===== src/rtl/seq_mul_pkg.sv =====
// -----------------------------------------------------------------------------
// seq_mul_pkg
//   Shared types and helpers for the sequential shift-and-add multiplier.
//   - state_e : controller state encoding (2'd3 is unused and recovers to IDLE)
//   - cnt_w() : width of the RUN-cycle index counter for a B_W-bit multiplier
// -----------------------------------------------------------------------------
package seq_mul_pkg;

  typedef enum logic [1:0] {
    IDLE = 2'd0,
    RUN  = 2'd1,
    DONE = 2'd2
  } state_e;

  // The index must be able to hold B_W itself, the value after the last RUN edge.
  function automatic int cnt_w(input int b_w);
    return $clog2(b_w + 1);
  endfunction

endpackage


===== src/rtl/seq_shift_add_mul_add_n.sv =====
// -----------------------------------------------------------------------------
// add_n
//   Parametrised N-bit ripple-carry adder, carry-in fixed at 0, built from
//   full-adder equations so it matches the existing RCA/FA adder style.
// Ports:
//   x_i    [N-1:0]  addend
//   y_i    [N-1:0]  addend
//   sum_o  [N-1:0]  x_i + y_i modulo 2^N
//   cout_o          carry out of the top bit
// -----------------------------------------------------------------------------
module add_n #(
  parameter int N = 7
) (
  input  logic [N-1:0] x_i,
  input  logic [N-1:0] y_i,
  output logic [N-1:0] sum_o,
  output logic         cout_o
);

  logic [N:0] carry;

  always_comb begin
    carry    = '0;
    sum_o    = '0;
    carry[0] = 1'b0;
    for (int i = 0; i < N; i++) begin
      sum_o[i]   = x_i[i] ^ y_i[i] ^ carry[i];
      carry[i+1] = (x_i[i] & y_i[i]) | (carry[i] & (x_i[i] ^ y_i[i]));
    end
  end

  assign cout_o = carry[N];

endmodule


===== src/rtl/seq_shift_add_mul.sv =====
// -----------------------------------------------------------------------------
// seq_shift_add_mul
//   Sequential unsigned shift-and-add multiplier. Operands are accepted over a
//   valid/ready handshake, one multiplier bit is retired per clock, and the
//   full-width product is offered over a valid/ready handshake.
//
// Parameters:
//   A_W  multiplicand width (>=2)
//   B_W  multiplier width (>=2), sets the RUN cycle count
//   P_W  product width, A_W+B_W (derived)
//
// Ports:
//   clk        rising-edge clock
//   rst        synchronous active-high reset
//   in_valid   operands a/b valid
//   in_ready   block can accept operands (IDLE and not in reset)
//   a [A_W]    multiplicand, unsigned
//   b [B_W]    multiplier, unsigned
//   out_valid  product valid (DONE)
//   out_ready  consumer accepts product
//   product    a*b, held until the next result is produced
//   busy       high in RUN or DONE
//
// Build option:
//   SEQ_MUL_EARLY_TERM_EN  when defined, RUN ends on the first edge at which
//                          the shifted multiplier becomes zero (minimum one
//                          RUN cycle). Otherwise RUN always lasts B_W cycles.
// -----------------------------------------------------------------------------
module seq_shift_add_mul
  import seq_mul_pkg::*;
#(
  parameter  int A_W = 4,
  parameter  int B_W = 3,
  localparam int P_W = A_W + B_W
) (
  input  logic           clk,
  input  logic           rst,
  input  logic           in_valid,
  output logic           in_ready,
  input  logic [A_W-1:0] a,
  input  logic [B_W-1:0] b,
  output logic           out_valid,
  input  logic           out_ready,
  output logic [P_W-1:0] product,
  output logic           busy
);

  localparam int C_W = cnt_w(B_W);
  localparam logic [C_W-1:0] IDX_LAST = C_W'(B_W - 1);

  state_e         state_q, state_d;
  logic [P_W-1:0] mcand_q;
  logic [B_W-1:0] mplier_q;
  logic [P_W-1:0] acc_q;
  logic [C_W-1:0] idx_q;
  logic [P_W-1:0] product_q;

  logic           accept;
  logic           run_last;
  logic [P_W-1:0] addend;
  logic [P_W-1:0] acc_sum;
  logic           add_cout_unused;

  assign accept = in_valid & in_ready;

  // Partial product for this cycle: mcand aligned to the bit being retired.
  assign addend = mplier_q[0] ? (mcand_q << idx_q) : '0;

  add_n #(
    .N (P_W)
  ) u_add (
    .x_i    (acc_q),
    .y_i    (addend),
    .sum_o  (acc_sum),
    .cout_o (add_cout_unused)
  );

`ifdef SEQ_MUL_EARLY_TERM_EN
  // Stop once no set bits remain above the one retired this edge; the index
  // limit still bounds RUN in case the multiplier was all ones.
  assign run_last = (mplier_q[B_W-1:1] == '0) || (idx_q == IDX_LAST);
`else
  assign run_last = (idx_q == IDX_LAST);
`endif

  // State register
  always_ff @(posedge clk) begin
    if (rst) begin
      state_q <= IDLE;
    end else begin
      state_q <= state_d;
    end
  end

  // Next-state logic
  always_comb begin
    state_d = state_q;
    case (state_q)
      IDLE: if (accept)    state_d = RUN;
      RUN:  if (run_last)  state_d = DONE;
      DONE: if (out_ready) state_d = IDLE;
      default:             state_d = IDLE;
    endcase
  end

  // Output decode; in_ready is also gated by rst so nothing is accepted
  // while reset is held.
  always_comb begin
    in_ready  = 1'b0;
    out_valid = 1'b0;
    busy      = 1'b0;
    case (state_q)
      IDLE: in_ready = ~rst;
      RUN:  busy     = 1'b1;
      DONE: begin
        busy      = 1'b1;
        out_valid = 1'b1;
      end
      default: ;
    endcase
  end

  // Datapath: operand capture, accumulate/shift, result capture
  always_ff @(posedge clk) begin
    if (rst) begin
      mcand_q   <= '0;
      mplier_q  <= '0;
      acc_q     <= '0;
      idx_q     <= '0;
      product_q <= '0;
    end else begin
      case (state_q)
        IDLE: begin
          if (accept) begin
            mcand_q  <= {{B_W{1'b0}}, a};
            mplier_q <= b;
            acc_q    <= '0;
            idx_q    <= '0;
          end
        end
        RUN: begin
          acc_q    <= acc_sum;
          mplier_q <= mplier_q >> 1;
          idx_q    <= idx_q + C_W'(1);
          // The product register only changes on the final RUN edge, so it
          // stays stable through DONE and after the handshake.
          if (run_last) begin
            product_q <= acc_sum;
          end
        end
        default: ;
      endcase
    end
  end

  assign product = product_q;

endmodule


===== config.mk =====
export PLATFORM = ihp-sg13g2
export DESIGN_NAME = seq_shift_add_mul
export DESIGN_NICKNAME = d
export VERILOG_FILES = /design/src/rtl/seq_mul_pkg.sv /design/src/rtl/seq_shift_add_mul_add_n.sv /design/src/rtl/seq_shift_add_mul.sv
export SDC_FILE = /design/constraint.sdc
export NUM_CORES = 1
export LEC_CHECK = 0
export CORE_MARGIN = 22
export CORE_UTILIZATION = 30
export DETAILED_ROUTE_END_ITERATION = 12
export DONT_BUFFER_PORTS = 1
export PLACE_DENSITY = 0.41
export SYNTH_ARGS = -nofsm -noshare
export SYNTH_HDL_FRONTEND = slang
export SYNTH_SLANG_ARGS = --single-unit

===== constraint.sdc =====
create_clock -name clk -period 1.5 [get_ports clk]
set_input_delay 0.3 -clock clk [delete_from_list [all_inputs] [get_ports clk]]
set_output_delay 0.3 -clock clk [all_outputs]
set_load 0.005 [all_outputs]

==> results.cfg, run 1 <==
[power]
p_leak_nw = 445
irDropWorstVdd_mv = 2.15
cellPowerDensity_nw_per_um2 = 399
finalPower_mw = 1.40

[place]
post-dp-hpwl_mm = 5.01
place_congestion = 0.482
dp.cells = 262
place_area_um2 = 3410
portBuffers = 0
pre_cts_slack_ns = 0.0491

[floorplan]
core-area_um2 = 10500
ios = 21
nWellTaps = 0
fp.dieH_um = 148
initial_core_util = 0.305
dieArea_um2 = 21800
die_w_um = 148
row_count = 27

[route]
drt-metal2-wl_mm = 3.47
drt_wl_total_mm = 6.53
dr_wl_metal4_um = 46
routed.top_layer = Metal4
drc = 0
final_antenna_net_count = 0
wl_per_cell_um = 24.1
vias_per_cell = 5.79
drt-pass1-iter-count = 4
routed-via-count = 1569
wl_metal3_mm = 3.01
drt_iter0_markers = 46

[layout]
fin_area_um2 = 3520
drive_gt1_frac = 0.0554
final_nets = 281
final_cells = 271
area_growth_pct = 9.31
antenna_cells = 0
final_core_util = 0.334
n_fill_cell = 710

[status]
status = finished, final reports clean

[timing]
rsz0062_at_grt = no
finalHoldViolCount = 0
drv_fanout = 0
setup_viol = 0
clock.fmax_mhz = 726
fin_crit_ns = 1.38
tns_ns = 0
min_period_over_period = 0.918
drv_slew = 0
tightest_slew_ns = 0.351
post-route-worst-setup-slack_ns = 0.123
skew_ns = 0.00495
hold_slack_ns = 0.148
slew_headroom = 0.860

[yosys]
syn_inst = 227
synth.ff_latch_count = 25
syn_area_um2 = 3220
ys_types = 33
synth-seq-area-share = 0.381
yosysWarningCount = 1
synth.avg_cell_area_um2 = 14.2

[clock_tree]
cts.sinks = 25
path_clk_slew_ns = 0.05
cts_buffer_depth = 2
cts-root-buf = buf_4
insertion_delay_ns = 0.20
cts_tree = done
hold_buffers = 0
cts_buffers = 5
cts_max_level = 2

[setup_path]
cp-end-kind = flop
crit_start = idx_q[1]
max_stage_delay_ns = 0.22
crit_chain = buf_2, nor2b_1, a22oi_1, nand2b_2, a21o_1, a21oi_1, or4_1, nand4_1
slowest_stage = dfrbpq_1
reg2reg_depth = 8
critPathLaunchType = flop
crit_fanout = 7
r2r-end = acc_q[6]
r2r_slack_ns = 0.12
critPathKind = flop to flop
worstPathRequired_ns = 1.58
worstPathArrival_ns = 1.45
r2r-start = idx_q[1]

[worst_hold_path]
holdPathEnd = state_q[1]
hp-class = primary input to flop
min_from = rst
worstHoldPathCells = 1

[global_routing]
track_usage = 0.0432
antenna_found_initial = 0
grt_pass1_vias = 1688
grt_max_degree = 30
grt_pass1_wl_mm = 10.6
overflow = 0

[job]
drv_cap = 0
[timing repair]
item                                    in CTS  in global routing
endpoints found under the hold margin        0                  0
endpoints found under the setup margin       0                  5
resized for setup                            0                  4
setup buffers                                0                  1
[Yosys cell counts]
master,n,area (µm²)
or4_1,2,29.0
nor2b_2,2,25.4
nand2b_1,6,54.4
buf_2,2,18.1
buf_1,8,58.1
nor2b_1,13,118
and3_2,1,12.7
tiehi,1,7.26
or2_1,2,18.1
a21oi_1,11,99.8
nand2_1,25,181
nand2b_2,1,14.5
nor3_1,7,63.5
a21o_1,5,63.5
mux2_1,9,163
nor4_1,2,21.8
o21ai_1,17,154
xor2_1,3,43.5
inv_1,6,32.7
nand4_1,8,87.1
buf_16,1,45.4
mux2_2,1,20.0
and3_1,2,25.4
and2_1,4,36.3
a221oi_1,1,14.5
nor2_1,29,210
xnor2_1,4,58.1
nand3b_1,2,25.4
buf_8,1,23.6
nor4_2,1,21.8
nand3_1,15,136
dfrbpq_1,25,1220
a22oi_1,10,108
[power breakdown]
group          switching, mW  internal, mW
logic                 0.0962        0.0618
clock network          0.164         0.130
registers             0.0184         0.933
total                  0.279          1.12
[worst max-delay path: cells and delay by family, from the launching register on]
family / cells / cell delay, ns
flip-flops: 1 / 0.22
buffers and inverters: 1 / 0.13
AO/OA/AOI/OAI: 3 / 0.38
AND/OR/NAND/NOR: 4 / 0.53
[metal layers]
layer | global-route usage | up-vias
Metal5 | 0 | -
Metal4 | 0 | 0
Metal3 | 0.0718 | 15
Metal2 | 0.105 | 684
Metal1 | - | 870
[sequential cells by signal, summed over array words and instances, names as in the netlist]
name	count
state_q	2
acc_q	7
product	7
mplier_q	3
idx_q	2
mcand_q	4
[how the worst max path moves through the flow]
| stage | cells after the start | to |
|---|---|---|
| finish | 8 | acc_q[6] |
| global route | 7 | acc_q[4] |
| CTS | 8 | product[4] |
| detailed placement | 8 | product[4] |
| floorplan | 9 | product[4] |
| global placement | 9 | acc_q[5] |
[layout by cell type, fill, tap and decap left out, types with 3 or more instances in the layout]
master / instances
nor2_1: 29
nand2_1: 25
tiehi: 25
dfrbpq_1: 24
buf_1: 22
o21ai_1: 17
nand3_1: 15
nor2b_1: 13
a21oi_1: 11
a22oi_1: 10
mux2_1: 9
inv_1: 9
nand4_1: 8
nor3_1: 7
nand2b_1: 6
a21o_1: 5
buf_4: 5
xnor2_1: 4
and2_1: 3
xor2_1: 3
[kinds of logic after synthesis]
logic type                share of synthesized area
AOI/OAI and AO/OA                             0.137
xor gates and xnor gates                     0.0316
buffers and inverters                        0.0553
DFF                                           0.381
muxes                                        0.0570
other                                       0.00226
and+or+nand+nor                               0.336
[final cells by class]
type | instances | area, µm² | area share
clock inverter | 3 | 16.3 | 0.00464
tie | 25 | 181 | 0.0516
inverter | 6 | 32.7 | 0.00929
sequential | 25 | 1230 | 0.349
clock buffer | 5 | 72.6 | 0.0206
timing repair buffer | 24 | 178 | 0.0506
multi-input combinational | 183 | 1810 | 0.514
Note: power is estimated with default switching activity, not from simulation.
==> inputs of run 2 (changes only) <==
--- a/config.mk
+++ b/config.mk
@@ -9,6 +9,7 @@
 export CORE_UTILIZATION = 30
 export DETAILED_ROUTE_END_ITERATION = 12
 export DONT_BUFFER_PORTS = 1
+export MAX_ROUTING_LAYER = Metal4
 export PLACE_DENSITY = 0.41
 export SYNTH_ARGS = -nofsm -noshare
 export SYNTH_HDL_FRONTEND = slang
==> run 2 against run 1 <==
Compared with the run above: total power is essentially flat; critical endpoint is now product[4]; hold slack barely moved; worst setup slack gained 0.0044 ns; sequential power barely moved.
==> results.cfg, run 2 (same netlist as run 1, synthesis figures left out) <==
[status]
status = finished, final reports clean

[route]
vias_per_cell = 5.81
drt-pass1-iter-count = 4
wl_per_cell_um = 24.1
routed-via-count = 1574
drc = 0
drt_wl_total_mm = 6.52
final_antenna_net_count = 0
drt_iter0_markers = 43

[power]
p_int_mw = 1.12
p_sw_frac = 0.199
seqPwrFrac = 0.677
clockPowerShare = 0.210
pwr-share-comb = 0.112
irDropWorstVdd_mv = 2.15
cellPowerDensity_nw_per_um2 = 399
p_leak_nw = 445
p_switching_mw = 0.280

[floorplan]
row_count = 27
fp.dieH_um = 148
die_w_um = 148
ios = 21
core-area_um2 = 10500
nWellTaps = 0
dieArea_um2 = 21800
initial_core_util = 0.305

[setup_path]
cp_top_family = multiplexers
r2r-end = product[4]
crit_fanout = 6
worstPathRequired_ns = 1.57
critPathLaunchType = flop
worstPathArrival_ns = 1.44
max_stage_delay_ns = 0.22
cp-end-kind = flop
path_buf_inv = 0
crit_chain = mux2_2, a22oi_1, o21ai_1, a22oi_1, and2_2, mux2_1, nor4_2
cp_common_cell = a22oi_1
slowest_stage = dfrbpq_1
critPathKind = flop to flop
r2r_slack_ns = 0.13
r2r-start = idx_q[1]
reg2reg_depth = 7

[clock_tree]
cts_buffers = 5
cts-root-buf = buf_4
cts_buffer_depth = 2
cts_tree = done
cts_max_level = 2
path_clk_slew_ns = 0.06
insertion_delay_ns = 0.20
cts.sinks = 25
hold_buffers = 0

[job]
drv_cap = 0

[place]
post-dp-hpwl_mm = 5.01
portBuffers = 0
place_congestion = 0.593

[global_routing]
grt_pass1_wl_mm = 10.6
grt_pass1_vias = 1684
overflow = 0
antenna_found_initial = 0
track_usage = 0.0602
grt_max_degree = 30

[worst_hold_path]
hp-class = primary input to flop
worstHoldPathCells = 1
min_from = rst
holdPathEnd = state_q[1]

[layout]
area_growth_pct = 9.31
final_cell_mix = nor2_1 (29), nand2_1 (25), tiehi (25)
drive_gt1_frac = 0.0554
antenna_cells = 0
final_nets = 281
n_fill_cell = 710
mostFrequentLayoutCell = nor2_1
final_core_util = 0.334

[timing]
slew_headroom = 0.858
finalHoldViolCount = 0
setup_viol = 0
rsz0062_at_grt = no
clock.fmax_mhz = 728
hold_slack_ns = 0.148
drv_fanout = 0
tightest_slew_ns = 0.357
skew_ns = 0.00574
tns_ns = 0
min_period_over_period = 0.915
fin_crit_ns = 1.37
drv_slew = 0
## run 2: cell counts in the layout (fill, tap and decap cells not counted)
No cell type changed its count.
## run 2: per-layer routing
metal / share of wire / vias up / wire, µm / GRT usage
Metal3: 0.46 / 15 / 3020 / 0.0715
Metal1: - / 869 / - / -
Metal5: 0 / - / 0 / -
Metal2: 0.53 / 690 / 3450 / 0.106
Metal4: 0.0084 / 0 / 55 / 0
## run 2: how the worst max path moves through the flow
| stage | startpoint | end | slack (ns) | cells after the start |
|---|---|---|---|---|
| 2_1_floorplan | idx_q[1] | product[4] | 0.10 | 9 |
| 3_3_place_gp | idx_q[0] | acc_q[5] | 0.06 | 9 |
| 3_5_place_dp | idx_q[1] | product[4] | 0.05 | 8 |
| 4_1_cts | idx_q[1] | product[4] | 0.03 | 8 |
| 5_1_grt | mcand_q[1] | acc_q[4] | 0.01 | 7 |
| 6_report | idx_q[1] | product[4] | 0.13 | 7 |
## run 2: what timing repair did
item,CTS,global route
endpoints found under the setup margin,0,5
resized for setup,0,4
setup buffers,0,1
## run 2: metrics by stage
stage	setup WS, ns	instances	instance area (µm²)	power [mW]
global route	0.0143	271	3520	1.47
global placement	0.0614	262	3410	1.13
CTS	0.0271	270	3500	1.43
floorplan	0.101	251	3390	1.09
detailed placement	0.0491	262	3410	1.12
finish	0.127	271	3520	1.40
## run 2: power groups by stage
stage	registers [mW]	clock network, mW	logic (mW)
2_1_floorplan	0.958	0	0.129
3_3_place_gp	0.965	0	0.160
3_5_place_dp	0.965	0	0.159
4_1_cts	0.950	0.315	0.160
5_1_grt	0.953	0.338	0.181
6_report	0.951	0.295	0.158
## run 2: cell type report
type,count,area (µm²),area share
sequential,25,1230,0.349
tie,25,181,0.0516
multi-input combinational,183,1810,0.514
clock buffer,5,72.6,0.0206
timing repair buffer,24,178,0.0506
clock inverter,3,16.3,0.00464
inverter,6,32.7,0.00929
==> inputs of run 3 (changes only) <==
--- a/config.mk
+++ b/config.mk
@@ -5,6 +5,7 @@
 export SDC_FILE = /design/constraint.sdc
 export NUM_CORES = 1
 export LEC_CHECK = 0
+export ABC_AREA = 1
 export CORE_MARGIN = 22
 export CORE_UTILIZATION = 30
 export DETAILED_ROUTE_END_ITERATION = 12
==> run 3 against run 2 <==
Compared with the run above: count of clock-buffer cells in the layout stayed put; total power shrank 3.5%; first-iteration DRC count fell by 33%; non-clock buffer count is 9 lower; synthesized cell count down 21%; core utilization rose by 1.3 points; die area decreased by 15%; sequential power up 0.4%; clock skew about the same; hold slack worse by 0.0013 ns; cell count fell by 18%; critical endpoint is now acc_q[6].
==> results.cfg, run 3 <==
[timing]
min_period_over_period = 0.959
hold_slack_ns = 0.147
setup_viol = 0
drv_fanout = 0
post-route-worst-setup-slack_ns = 0.0608
slew_headroom = 0.902
skew_ns = 0.00598
drv_slew = 0
clock.fmax_mhz = 695
tns_ns = 0
finalHoldViolCount = 0
rsz0062_at_grt = yes
fin_crit_ns = 1.44
tightest_slew_ns = 0.246

[setup_path]
worst-path-stages = 14
worstPathRequired_ns = 1.57
cp-end-kind = flop
max_stage_delay_ns = 0.22
crit_chain = inv_4, nor2_2, nand4_1, o21ai_1, nand2_2, nand2_2, nand2_2, nand2_2, nand2_2, nand2_2, nand2_2, nand3_1, nand3_1, a21oi_1
cp_common_cell = nand2_2
r2r_slack_ns = 0.06
cp_top_family = simple AND/OR/NAND/NOR gates
crit_fanout = 6
r2r-end = acc_q[6]
worstPathArrival_ns = 1.51
critPathKind = flop to flop
critPathLaunchType = flop
endpoint = acc_q[6]
crit_start = mplier_q[0]
path_buf_inv = 1
reg2reg_depth = 14
slowest_stage = dfrbpq_2
r2r-start = mplier_q[0]

[layout]
final_cell_mix = nand2_1 (40), tiehi (25), a21oi_1 (24)
drive_gt1_frac = 0.104
final_cells = 221
n_fill_cell = 582
antenna_cells = 0
area_growth_pct = 13.6
final_core_util = 0.347
fin_area_um2 = 2890
final_nets = 231
mostFrequentLayoutCell = nand2_1

[floorplan]
ios = 21
fp.dieH_um = 136
initial_core_util = 0.306
die_w_um = 136
row_count = 24
dieArea_um2 = 18500
core-area_um2 = 8320
nWellTaps = 0

[yosys]
dominantRegCellSynth = dfrbpq_1
yosysWarningCount = 1
synth.avg_cell_area_um2 = 14.1
yosysTopAreaCellShare = 0.481
synth_top_cell_by_area = dfrbpq_1
syn_area_um2 = 2540
yosysMostFrequentCell = nand2_1
synth.ff_latch_count = 25
synth-seq-area-share = 0.481
ys_types = 23
syn_inst = 180
yosys-top-cells-count = nand2_1 (42), a21oi_1 (25), dfrbpq_1 (25)
synthTopCellsByArea = dfrbpq_1 (48%), nand2_1 (12%), a21oi_1 (8.9%)

[clock_tree]
cts_buffer_depth = 2
cts.sinks = 25
cts_max_level = 2
cts-root-buf = buf_4
hold_buffers = 0
path_clk_slew_ns = 0.05
insertion_delay_ns = 0.20
cts_buffers = 5
cts_tree = done

[global_routing]
grt_pass1_wl_mm = 7.78
grt_pass1_vias = 1252
antenna_found_initial = 0
track_usage = 0.0555
grt_max_degree = 18
overflow = 0

[job]
drv_cap = 0

[route]
drc = 0
wl_per_cell_um = 21.3
drt-pass1-iter-count = 4
routed-via-count = 1177
drt_wl_total_mm = 4.71
drt_iter0_markers = 29
final_antenna_net_count = 0
vias_per_cell = 5.33

[status]
status = finished, final reports clean

[worst_hold_path]
hp-class = primary input to flop

[place]
portBuffers = 0
pre_cts_slack_ns = 0.0460
place_congestion = 0.616
place_area_um2 = 2750
dp.cells = 209
post-dp-hpwl_mm = 3.68

[power]
irDropWorstVdd_mv = 3.74
p_leak_nw = 341
cellPowerDensity_nw_per_um2 = 469
finalPower_mw = 1.36
-- run 3: cell types whose count changed after synthesis, sizes merged, moves of 4 or more --
cell / previous run / this run
nand2: 25 / 49
nor2: 29 / 7
a21oi: 11 / 25
inv: 6 / 17
nor2b: 15 / 4
mux2: 10 / 0
a22oi: 10 / 2
nand4: 8 / 1
buf: 12 / 6
o21ai: 17 / 11
nor3: 7 / 2
a21o: 5 / 1
and2: 4 / 0
-- run 3: cell families (layout without fill, tap and decap cells) --
kind of cell | count (synthesis) | after routing | synth area share
AO/OA/AOI/OAI | 39 | 39 | 0.142
XOR/XNOR | 7 | 7 | 0.0399
buffers and inverters | 23 | 40 | 0.0571
flip-flops | 25 | 25 | 0.481
other | 1 | 25 | 0.00285
AND/OR/NAND/NOR | 85 | 85 | 0.277
-- run 3: final cells by class --
type                            instances  area [µm²]  share of cell area
Sequential cell                        25        1230               0.425
Multi-Input combinational cell        131        1180               0.408
Tie cell                               25         181              0.0628
Timing Repair Buffer                   15         111              0.0383
Inverter                               17        99.8              0.0345
Clock buffer                            5        72.6              0.0251
Clock inverter                          3        16.3             0.00565
-- run 3: power by group --
| group | internal, mW | switching, mW |
|---|---|---|
| combinational | 0.0370 | 0.0767 |
| clock | 0.130 | 0.157 |
| sequential | 0.937 | 0.0179 |
-- run 3: layer usage --
layer,track usage,vias up,wire [µm],part of all wire
Metal1,-,660,-,-
Metal2,0.0953,515,2480,0.53
Metal3,0.0674,2,2210,0.47
Metal4,0,0,11,0.0023
Metal5,-,-,0,0
-- run 3: what timing repair did --
action	CTS	global route
setup endpoints to repair	0	5
setup buffers	0	4
resized for setup	0	5
-- run 3: worst min path at each step --
stage	from	to	slack [ns]	depth (start not counted)
final	rst	state_q[1]	0.15	1
after global placement	acc_q[1]	acc_q[1]	0.30	2
after CTS	rst	state_q[1]	0.14	1
after detailed placement	acc_q[6]	acc_q[6]	0.31	2
after global routing	rst	acc_q[1]	0.13	1
after floorplan	mcand_q[1]	mcand_q[1]	0.28	2
